## src/rtl/clk_en_gen_pkg.sv

```systemverilog
// Shared state encoding and divisor constants for the clock-enable generator.
package clk_en_gen_pkg;

    typedef enum logic [1:0] {
        StIdle = 2'd0,
        StRun  = 2'd1,
        StDone = 2'd2
    } state_e;

    // 1 Hz strobe from the 100 MHz board clock.
    localparam int unsigned BoardDefaultDiv = 100000000;

    // Small divisors that keep simulation runs short.
    localparam int unsigned BenchDefaultDiv = 4;
    localparam int unsigned BenchBurstDiv   = 3;
    localparam int unsigned BenchFastDiv    = 2;

endpackage

```

## src/rtl/clk_en_gen_mod_counter.sv

```systemverilog
// Modulo counter: counts 0..modulus-1 while enabled, flags the terminal value.
module clk_en_gen_mod_counter #(
    parameter int unsigned CNT_W = 27
) (
    input  logic             clk,
    input  logic             reset_n,
    input  logic             clr_i,
    input  logic             en_i,
    input  logic [CNT_W-1:0] modulus_i,
    output logic             tc_o
);

    logic [CNT_W-1:0] count_q, count_d;

    always_comb begin
        // >= rather than == so a stale count above the modulus still wraps.
        tc_o    = count_q >= (modulus_i - 1'b1);
        count_d = count_q;
        if (clr_i) begin
            count_d = '0;
        end else if (en_i) begin
            count_d = tc_o ? '0 : count_q + 1'b1;
        end
    end

    always_ff @(posedge clk) begin
        if (!reset_n) begin
            count_q <= '0;
        end else begin
            count_q <= count_d;
        end
    end

endmodule

```

## src/rtl/clk_en_gen.sv

```systemverilog
// Programmable clock-enable strobe generator with continuous and burst modes.
module clk_en_gen
    import clk_en_gen_pkg::*;
#(
    parameter int unsigned CNT_W       = 27,
    parameter int unsigned DEFAULT_DIV = BoardDefaultDiv,
    parameter int unsigned BURST_W     = 16
) (
    input  logic               clk,
    input  logic               reset_n,
    input  logic               start,
    input  logic               stop,
    input  logic               div_load,
    input  logic [CNT_W-1:0]   div_in,
    input  logic [BURST_W-1:0] burst_len,
    output logic               clk_en,
    output logic               busy,
    output logic               done,
    output logic [CNT_W-1:0]   div_cur
);

    state_e               state_q, state_d;
    logic                 clk_en_q, clk_en_d;
    logic                 busy_q, busy_d;
    logic                 done_q, done_d;
    logic [CNT_W-1:0]     div_cur_q, div_cur_d;
    logic [CNT_W-1:0]     pend_div_q, pend_div_d;
    logic                 pend_vld_q, pend_vld_d;
    logic [BURST_W-1:0]   pulse_q, pulse_d;
    logic [BURST_W-1:0]   burst_q, burst_d;
    logic [BURST_W-1:0]   pulse_inc;
    logic                 load_ok;
    logic                 run;
    logic                 tc;

    assign run = (state_q == StRun);

    clk_en_gen_mod_counter #(
        .CNT_W (CNT_W)
    ) u_period (
        .clk       (clk),
        .reset_n   (reset_n),
        .clr_i     (!run || stop),
        .en_i      (run),
        .modulus_i (div_cur_q),
        .tc_o      (tc)
    );

    always_comb begin
        state_d    = state_q;
        clk_en_d   = 1'b0;
        busy_d     = busy_q;
        done_d     = 1'b0;
        div_cur_d  = div_cur_q;
        pend_div_d = pend_div_q;
        pend_vld_d = pend_vld_q;
        pulse_d    = pulse_q;
        burst_d    = burst_q;
        pulse_inc  = pulse_q + 1'b1;
        load_ok    = div_load && (div_in != '0);

        unique case (state_q)
            StIdle: begin
                if (load_ok) begin
                    div_cur_d = div_in;
                end
                if (start && !stop) begin
                    state_d = StRun;
                    busy_d  = 1'b1;
                    pulse_d = '0;
                    burst_d = burst_len;
                end
            end
            StRun: begin
                if (load_ok) begin
                    pend_vld_d = 1'b1;
                    pend_div_d = div_in;
                end
                if (stop) begin
                    state_d    = StIdle;
                    busy_d     = 1'b0;
                    pend_vld_d = 1'b0;
                    if (load_ok) begin
                        div_cur_d = div_in;
                    end else if (pend_vld_q) begin
                        div_cur_d = pend_div_q;
                    end
                end else if (tc) begin
                    clk_en_d = 1'b1;
                    pulse_d  = pulse_inc;
                    // The period just ending used the old divisor; the new one starts now.
                    if (pend_vld_q) begin
                        div_cur_d  = pend_div_q;
                        pend_vld_d = load_ok;
                    end
                    if ((burst_q != '0) && (pulse_inc == burst_q)) begin
                        state_d = StDone;
                    end
                end
            end
            StDone: begin
                state_d    = StIdle;
                busy_d     = 1'b0;
                done_d     = 1'b1;
                pend_vld_d = 1'b0;
                if (load_ok) begin
                    div_cur_d = div_in;
                end else if (pend_vld_q) begin
                    div_cur_d = pend_div_q;
                end
            end
            default: begin
                state_d = StIdle;
                busy_d  = 1'b0;
            end
        endcase
    end

    always_ff @(posedge clk) begin
        if (!reset_n) begin
            state_q    <= StIdle;
            clk_en_q   <= 1'b0;
            busy_q     <= 1'b0;
            done_q     <= 1'b0;
            div_cur_q  <= CNT_W'(DEFAULT_DIV);
            pend_div_q <= '0;
            pend_vld_q <= 1'b0;
            pulse_q    <= '0;
            burst_q    <= '0;
        end else begin
            state_q    <= state_d;
            clk_en_q   <= clk_en_d;
            busy_q     <= busy_d;
            done_q     <= done_d;
            div_cur_q  <= div_cur_d;
            pend_div_q <= pend_div_d;
            pend_vld_q <= pend_vld_d;
            pulse_q    <= pulse_d;
            burst_q    <= burst_d;
        end
    end

    assign clk_en  = clk_en_q;
    assign busy    = busy_q;
    assign done    = done_q;
    assign div_cur = div_cur_q;

endmodule

```

## config.mk

```make
export PLATFORM = asap7
export DESIGN_NAME = clk_en_gen
export DESIGN_NICKNAME = d
export VERILOG_FILES = /design/src/rtl/clk_en_gen_pkg.sv /design/src/rtl/clk_en_gen_mod_counter.sv /design/src/rtl/clk_en_gen.sv
export SDC_FILE = /design/constraint.sdc
export NUM_CORES = 1
export LEC_CHECK = 0
export ABC_AREA = 1
export BUFFER_PORTS_ARGS = -buffer_cell BUFx2_ASAP7_75t_R
export CAP_MARGIN = 20
export CORE_MARGIN = 2
export CORE_UTILIZATION = 50
export CORNER = BC
export DETAILED_ROUTE_END_ITERATION = 6
export PLACE_DENSITY_LB_ADDON = 0.25
export SLEW_MARGIN = 10
export SYNTH_ARGS = -nofsm -noshare
export SYNTH_HDL_FRONTEND = slang
export SYNTH_SLANG_ARGS = --single-unit
```

## constraint.sdc

```tcl
# times in ps, capacitances in fF
create_clock -name clk -period 360 [get_ports clk]
set_input_delay 36 -clock clk [delete_from_list [all_inputs] [get_ports clk]]
set_output_delay 36 -clock clk [all_outputs]
set_load 1 [all_outputs]
```

==> run metrics, run 1 <==
status completed; Placement Setup Slack -6.85 ps; synthesis warning total 1; CP Buf/Inv Count 4; setup ws final 10.7 ps; Hold Slack 3.39 ps; Crit path largest cell delay 40 ps; Top delay family on crit path simple AND/OR/NAND/NOR gates; worst-path cell chain NAND2x1, NOR2x2, BUFx3, NAND2x2, NOR2x2, INVx1, NAND2x1, XOR2x2, INVx1, OAI21x1, AOI21x1, OAI21x1, NOR2x1, OAI21x1, OAI21x1, BUFx6f, AND2x2, NOR2x1; Num CTS Buffers 17; DR iter-0 viols 188; Critical Path Source Type flop; post-DR vias/cell 6.73; WP data required 411 ps; H-tree levels 4; post-synth cell types 32; synthesis-stage register bit count 119; global-route wire length before repair 3.90 mm; gpl congestion 0.545; Via Count 8,738; dpl cells 1,230; worst skew pair latency 64 ps; PortBufs 77; Critical Setup Path Class flop to flop; worst hold path type input port to flop; Data arrival, critical path 401 ps; VDD IR max 5140 µV; period utilization 97.0%; GR Util All Layers 7.57%; most frequent cells in the layout INVx1, NAND2x1, NOR2x1, DFFHQNx1, BUFx2; Die H 19.7 µm; Final Max Tran Viols 0; relative slew slack 53.8%; core footprint 240 µm²; overall power 2.46 mW; synthesized area 123 µm²; Avg WL per Cell 1.84 µm; DRT Pass-1 Iters 5; most common cell after layout, fill and taps aside INVx1; Final setup viols 0; f_max 2.86 GHz; Post-Synthesis Cells 1,046; CTS sink count 119; # IOs 78; Antenna diodes 0; Max Cap Violations 0; initial core utilization 51.3%; power per cell area 17,200 nW/µm²; final wirelength 2.39 mm; post-layout min period 349 ps; CP max FO 25; syn avg cell area 0.118 µm²; Synth-to-Final Area Change 15.9%; die area 388 µm²; Root Driver BUFx4; die width 19.7 µm; asr flop ratio synth 0%; placed wire-length estimate 1.87 mm; sequential share of the synthesized area 28.2%; gr ovfl total 0; final antenna-violating net count 0; final std cells w/o fill 1,299; Most Frequent Cell on Critical Path OAI21x1; slowest stage cell, crit path DFFHQNx1; Syn Nets 1,094; CTS clk-pin slew, worst paths 14 ps; CTS tree built; vias in the first global route 7,909; prevailing post-synth register cell DFFHQNx1; Slew @ Worst Pin 148 ps; Max Buffers Root-to-Sink 2; largest net degree at the start of global routing 44; share of cells above drive strength 1 32.7%; Util after Layout 59.4%; Nets 1,220; drt drc 0; CP Capture Type flop; LEAKAGE 92.1 nW; row cnt 57; Final Hold Viols 0; worst clock skew 5.46 ps
==> repair_timing <==
item | in CTS | in global routing
hold buffers | 23 | 1
pin swaps | 1 | 9
endpoints found under the setup margin | 11 | 58
resized for setup | 2 | 12
setup buffers | 1 | 12
endpoints found under the hold margin | 17 | 1
==> metrics by stage <==
stage | area (µm²) | TNS (ps)
6_report | 143 | 0
5_1_grt | 143 | -2.13
4_1_cts | 141 | 0
3_5_place_dp | 132 | -71.2
3_3_place_gp | 132 | 0
2_1_floorplan | 123 | 0
==> power by group <==
| part | switching, mW | internal, mW | leakage [nW] |
|---|---|---|---|
| Clock | 0.261 | 0.457 | 6.17 |
| Sequential | 0.0621 | 0.623 | 19.2 |
| Combinational | 0.581 | 0.473 | 66.8 |
==> worst paths after layout <==
| path | start | end | slack (ps) | depth (start not counted) |
|---|---|---|---|---|
| setup reg to reg | div_cur[3] | div_cur[12] | 11 | 18 |
| setup / recovery | div_cur[3] | div_cur[12] | 11 | 18 |
| hold reg to reg | pulse_q[5] | pulse_q[5] | 49 | 2 |
| hold / removal | burst_len[9] | burst_q[9] | 3 | 3 |
==> final cells by class <==
type,count,area (µm²)
sequential,119,34.7
multi-input combinational,735,78.7
clock buffer,23,5.47
inverter,147,6.46
tap,114,3.32
clock inverter,9,1.84
fill,1293,97.5
timing repair buffer,152,12.2
==> state kept, by name, indices dropped and copies added (netlist names) <==
name and flops:
pend_div_q 27, pend_vld_q 1, burst_q 16, pulse_q 16, div_cur 27, busy 1
state_q 2, done 1, clk_en 1, u_period.count_q 27
==> cell usage after synthesis, types with 2 or more instances <==
cell type / n / share of area [%]
NAND2x1: 148 / 11
INVx1: 145 / 5.2
NOR2x1: 122 / 8.7
DFFHQNx1: 119 / 28
OAI21x1: 65 / 6.2
AND2x2: 50 / 3.6
AOI21x1: 50 / 4.7
XOR2x2: 49 / 6.4
OA211x2: 38 / 3.6
AND3x1: 37 / 2.6
BUFx2: 35 / 2.1
AO21x1: 33 / 2.3
OA21x2: 31 / 2.6
NAND3x1: 28 / 3.6
AND4x1: 19 / 1.6
OR4x1: 15 / 1.2
NOR3x1: 13 / 1.7
NOR2x2: 12 / 1.4
AOI211x1: 5 / 0.71
BUFx3: 5 / 0.36
XNOR2x2: 5 / 0.65
NAND2x2: 4 / 0.47
OR2x2: 4 / 0.28
AND5x1: 3 / 0.28
BUFx5: 3 / 0.28
INVx2: 2 / 0.095
==> metal layers <==
layer  wire length [µm]  share of wire [%]  track usage (%)
M7                    0                  0                0
M6                    0                  0                0
M5                   48                2.0             1.46
M4                  177                7.4             2.03
M3                 1100                 46             14.4
M2                 1070                 45             18.9
==> kinds of logic (layout without fill, tap and decap cells) <==
logic type,count (synthesis),after routing,synth area share [%]
adder cells (fa/ha/maj),1,1,0.107
AND/OR/NAND/NOR,457,457,36.2
AO/OA/AOI/OAI,223,223,20.2
flip-flops,119,119,28.2
buffers and inverters,192,331,8.29
XOR/XNOR,54,54,7.03
==> worst reg2reg max path, stage by stage, from the launching register on <==
cell and delay [ps]:
DFFHQNx1 40, NAND2x1 20, NOR2x2 20, BUFx3 21
NAND2x2 10, NOR2x2 14, INVx1 10, NAND2x1 9
XOR2x2 28, INVx1 12, OAI21x1 13, AOI21x1 10
OAI21x1 14, NOR2x1 13, OAI21x1 26, OAI21x1 18
BUFx6f 22, AND2x2 32, NOR2x1 7
Power figures use the tool's default switching activity.
==> run 2: changes to the inputs <==
Settings changed: GPL_TIMING_DRIVEN from default to 0.
==> run 2 against run 1 <==
Count of clock-buffer cells in the layout down 4. Utilization about the same. Die area unchanged. Routed wire length rose by 6.5%. Critical path depth unchanged. Flip-flop and latch count is the same. Global-route usage is 0.37 points higher. Sequential share of layout area about the same. Critical path type unchanged. Highest routed layer unchanged.
==> run metrics, run 2 (same netlist as run 1, synthesis figures left out) <==
Root Driver BUFx4; placed wire-length estimate 1.99 mm (+6.3%); post-DR vias/cell 6.70 (-0.33%); Num CTS Buffers 17 (unchanged); CP Capture Type flop; worst skew pair latency 63 ps (about the same); post-layout min period 353 ps (+3.48 ps); multi-input combinational cell area 79.0 µm² (+0.30%); f_max 2.83 GHz (-0.99%); worst hold path type input port to flop; Die H 19.7 µm (unchanged); Crit path largest cell delay 44 ps (+5 ps); unrepaired setup endpoints after global routing true; M4 Wirelength 176 µm (-0.56%); Critical Setup Path Class flop to flop; DRT Pass-1 Iters 4 (-1); overall power 2.29 mW (-6.8%); LEAKAGE 92.7 nW (+0.64%); worst clock skew 4.99 ps (-0.468 ps); vias in the first global route 8,210 (+3.8%); Final setup viols 0 (unchanged); CTS clk-pin slew, worst paths 12 ps (about the same); wire length on M2 1.07 mm (+0.28%); Avg WL per Cell 1.92 µm (+4.3%); H-tree levels 4 (unchanged); filler instances 1,312 (+1.5%); gpl congestion 0.575 (+5.6%); Antenna diodes 0 (unchanged); highest metal used M5; initial core utilization 51.3% (unchanged); drt drc 0 (unchanged); # IOs 78 (unchanged); final instance area 143 µm² (about the same); most common cell after layout, fill and taps aside INVx1; Nets 1,247 (+2.2%); worst-path cell chain NAND2x1, NOR2x2, NAND2x2, NOR2x2, NAND2x1, NAND2x1, AOI21x1, NOR2x1, BUFx3, NAND3x1, OAI21x1, NOR2x1, OAI21x1, BUFx3, OAI21x1, BUFx3, AOI21x1, NAND2x1; final wirelength 2.54 mm (+6.5%); Via Count 8,890 (+1.7%); Max Cap Violations 0 (unchanged); Max Buffers Root-to-Sink 2 (unchanged); CTS tree built; placed instance area 132 µm² (about the same); CP max FO 5 (-80%); Critical Path Source Type flop; relative slew slack 71.6% (+18 points); final std cells w/o fill 1,326 (+2.1%); period utilization 98.0% (+0.97 points); power per cell area 16,000 nW/µm² (-6.8%); DR iter-0 viols 155 (-18%); CTS sink count 119 (unchanged); Util after Layout 59.4% (about the same); GR Util All Layers 7.95% (+0.37 points); routed wl M3 1.24 mm (+13%); global-route wire length before repair 4.02 mm (+3.1%); final antenna-violating net count 0 (unchanged); core footprint 240 µm² (unchanged); Synth-to-Final Area Change 16.0% (about the same); status completed; sequential cell area 34.8 µm² (+0.21%); dpl cells 1,236 (+0.49%); VDD IR max 5390 µV (+4.8%); Slew @ Worst Pin 90.8 ps (-57.0 ps); Data arrival, critical path 404 ps (+4 ps); slowest stage cell, crit path DFFHQNx1; gr ovfl total 0 (unchanged); PortBufs 76 (-1.3%); WP data required 411 ps (about the same); largest net degree at the start of global routing 17 (-61%); row cnt 57 (unchanged); most frequent cells in the layout INVx1, NAND2x1, BUFx2, NOR2x1, DFFHQNx1; share of cells above drive strength 1 34.8% (+2.1 points); die width 19.7 µm (unchanged); Most Frequent Cell on Critical Path NAND2x1; Final Max Tran Viols 0 (unchanged); Final Hold Viols 0 (unchanged); Hold Slack 2.45 ps (-0.933 ps); die area 388 µm² (unchanged)
## run 2: layout make-up
type                       count  area share [%]
sequential                   119            24.4
inverter                     147            4.54
timing repair buffer         134            7.30
clock inverter                13           0.991
clock buffer                  19            2.46
multi-input combinational    736            55.3
tap                          114            2.33
buffer                        44            2.69
## run 2: worst paths after layout
path	slack (ps)	from	depth (start not counted)	end
worst max-delay path	7	div_cur[10]	18	div_cur[13]
worst min-delay path	2	stop	4	pend_vld_q
worst max register to register	7	div_cur[10]	18	div_cur[13]
worst min register to register	49	pulse_q[5]	2	pulse_q[5]
## run 2: timing repair
action / CTS / global route
resized for setup: 14 / 15
pin swaps: 9 / 28
setup buffers: 20 / 13
hold buffers: 22 / 0
endpoints found under the hold margin: 17 / 0
endpoints found under the setup margin: 70 / 64
gates cloned: 4 / 0
## run 2: per-stage QoR
step	setup WS, ps	TNS (ps)
2_1_floorplan	2.29	0
3_3_place_gp	-48.0	-1787
3_5_place_dp	-48.1	-1895
4_1_cts	0.0710	0
5_1_grt	-7.99	-62.9
6_report	7.24	0
## run 2: power breakdown
part | internal (mW) | switching (mW)
clock | 0.294 | 0.246
sequential | 0.625 | 0.0699
combinational | 0.471 | 0.585
total | 1.39 | 0.901
## run 2: routing by layer
layer | track usage (%) | vias up
M1 | - | 3692
M2 | 18.5 | 4756
M3 | 16.3 | 379
M4 | 1.88 | 63
M5 | 1.66 | 0
M6 | 0 | 0
M7 | 0 | -
## run 2: critical path: cells and delay by family (launching register included)
kind / cells / cell delay, ps
flip-flops: 1 / 44
AND/OR/NAND/NOR: 10 / 160
buffers and inverters: 3 / 61
AO/OA/AOI/OAI: 5 / 69
==> run 3: changes to the inputs <==
--- a/config.mk
+++ b/config.mk
@@ -9,6 +9,8 @@
 export BUFFER_PORTS_ARGS = -buffer_cell BUFx2_ASAP7_75t_R
 export CAP_MARGIN = 20
+export CELL_PAD_IN_SITES_DETAIL_PLACEMENT = 1
+export CELL_PAD_IN_SITES_GLOBAL_PLACEMENT = 1
 export CORE_MARGIN = 2
-export CORE_UTILIZATION = 50
+export CORE_UTILIZATION = 43
 export CORNER = BC
 export DETAILED_ROUTE_END_ITERATION = 6
==> constraint.sdc (replaced) <==
# times in ps, capacitances in fF
create_clock -name clk -period 360 [get_ports clk]
set_input_delay 18 -clock clk [delete_from_list [all_inputs] [get_ports clk]]
set_output_delay 18 -clock clk [all_outputs]
set_load 1 [all_outputs]
==> run 3 against run 2 <==
Sequential power barely moved. Non-clock buffer count rose by 89. First-iteration DRC count increased by 6.5%. Critical path type unchanged. Clock skew fell by 0.48 ps.
==> run metrics, run 3 (same netlist as run 1, synthesis figures left out) <==
core footprint 282 µm² (+17%); share of cells above drive strength 1 39.4% (+4.6 points); Critical Setup Path Class flop to flop; power per cell area 16,400 nW/µm² (+2.1%); dpl cells 1,246 (+0.81%); CTS sink count 119 (unchanged); worst clock skew 4.51 ps (-0.479 ps); Clk pwr share 27.0% (+3.4 points); DRT Pass-1 Iters 5 (+1); die area 438 µm² (+13%); row cnt 62 (+8.8%); GR Util All Layers 8.32% (+0.37 points); placed wire-length estimate 2.22 mm (+11%); Placement Setup Slack -55.3 ps (-7.17 ps); Data arrival, critical path 414 ps (+10 ps); global-route wire length before repair 4.65 mm (+16%); Hold Slack 2.39 ps (-0.0635 ps); final instance area 151 µm² (+5.9%); overall power 2.48 mW (+8.2%); CTS clk-pin slew, worst paths 13 ps (about the same); final setup TNS 0 ps (unchanged); placed instance area 132 µm² (+0.22%); Antenna diodes 0 (unchanged); relative slew slack 72.0% (+0.42 points); Comb power frac 44.8% (-1.3 points); H-tree levels 4 (unchanged); worst skew pair latency 64 ps (about the same); CP max FO 5 (unchanged); Final setup viols 0 (unchanged); Nets 1,335 (+7.1%); Util after Layout 53.6% (-5.8 points); Avg WL per Cell 2.10 µm (+9.7%); Hold Crit Depth 5 (+1); DR iter-0 viols 165 (+6.5%); vias in the first global route 9,009 (+9.7%); Max Cap Violations 0 (unchanged); CP Capture Type flop; Max Buffers Root-to-Sink 2 (unchanged); largest net degree at the start of global routing 17 (unchanged); final std cells w/o fill 1,424 (+7.4%); status completed; Int Pwr 1.57 mW (+13%); final wirelength 3.00 mm (+18%); FF-to-FF path depth 18 (unchanged); CTS tree built; net switching power 909 µW (+0.94%); PortBufs 76 (unchanged); most common cell after layout, fill and taps aside BUFx2; Critical Path Source Type flop; worst hold path type input port to flop; final antenna-violating net count 0 (unchanged); Synth-to-Final Area Change 22.8%; VDD IR max 6020 µV (+12%); # IOs 78 (unchanged); Slew @ Worst Pin 89.5 ps (-1.33 ps); most frequent cells in the layout BUFx2, INVx1, NAND2x1, NOR2x1, DFFHQNx1; Final Max Tran Viols 0 (unchanged); unrepaired setup endpoints after global routing true; setup ws final 1.87 ps (-5.37 ps); Final Hold Viols 0 (unchanged); LEAKAGE 100 nW (+8.3%); drt drc 0 (unchanged); Root Driver BUFx4; gpl congestion 0.552 (-4.1%); f_max 2.79 GHz (-1.5%); Flop pwr share 28.1% (-2.2 points); die width 20.9 µm (+6.2%); Num CTS Buffers 17 (unchanged); Via Count 9,559 (+7.5%); WP data required 415 ps (+4 ps); gr ovfl total 0 (unchanged); post-DR vias/cell 6.71 (+0.13%); filler instances 2,106 (+61%); Switching Fraction 36.7% (-2.6 points); initial core utilization 43.7% (-7.6 points); post-layout min period 358 ps (+5.37 ps); period utilization 99.5% (+1.5 points); Die H 20.9 µm (+6.2%)
==> run 3: cell types whose count changed in the layout (fill, tap and decap cells not counted), sizes merged <==
cell     change
BUF         +96
CKINVDC      -1
OAI21        -1
INV          -6
==> run 3: power by group through the flow <==
stage | logic, mW | registers (mW) | clock network, mW
detailed placement | 0.985 | 0.714 | 0
floorplan | 0.840 | 0.703 | 0
global placement | 0.976 | 0.714 | 0
CTS | 1.09 | 0.695 | 0.675
finish | 1.11 | 0.697 | 0.670
global route | 1.16 | 0.702 | 0.692
==> run 3: worst paths after layout <==
check / start / end / slack (ps)
setup / recovery: div_cur[10] / div_cur[7] / 2
hold / removal: div_in[25] / pend_div_q[25] / 2
setup reg to reg: div_cur[10] / div_cur[7] / 2
hold reg to reg: u_period.count_q[2] / u_period.count_q[2] / 49
==> run 3: cell type report <==
| type | count | area [µm²] | share of cell area, % |
|---|---|---|---|
| Tap cell | 124 | 3.62 | 2.39 |
| Clock buffer | 26 | 5.48 | 3.62 |
| Multi-Input combinational cell | 735 | 78.9 | 52.2 |
| Inverter | 147 | 6.56 | 4.34 |
| Timing Repair Buffer | 222 | 17.3 | 11.5 |
| Sequential cell | 119 | 34.8 | 23.0 |
| Buffer | 45 | 4.04 | 2.67 |
| Clock inverter | 6 | 0.525 | 0.347 |
==> run 3: critical path: stages, from the launching register on <==
cell and delay [ps]:
DFFHQNx1 45, NAND2x1 22, NOR2x2 18, NAND2x1 18, NOR2x1 18, NAND2x1 16
XOR2x2 29, NOR2x1 12, NOR2x1 16, OAI21x1 14, NOR2x1 14, NAND2x1 10
OAI21x1 18, BUFx3 18, OAI21x1 11, BUFx3 22, BUFx2 19, AND2x2 17
NOR2x1 7
==> run 3: timing repair <==
action / in CTS / in global routing
endpoints found under the setup margin: 71 / 64
endpoints found under the hold margin: 72 / 0
gates resized for setup: 18 / 21
pin swaps: 18 / 21
cloned: 2 / 4
setup buffers: 33 / 14
hold buffers: 94 / 0
==> run 3: routing by layer <==
metal | wire [µm] | vias to the layer above | track usage [%]
M1 | - | 3866 | -
M2 | 1260 | 5264 | 19.1
M3 | 1470 | 361 | 17.1
M4 | 191 | 68 | 2.14
M5 | 70 | 0 | 1.84
M6 | 0 | 0 | 0
M7 | 0 | - | 0
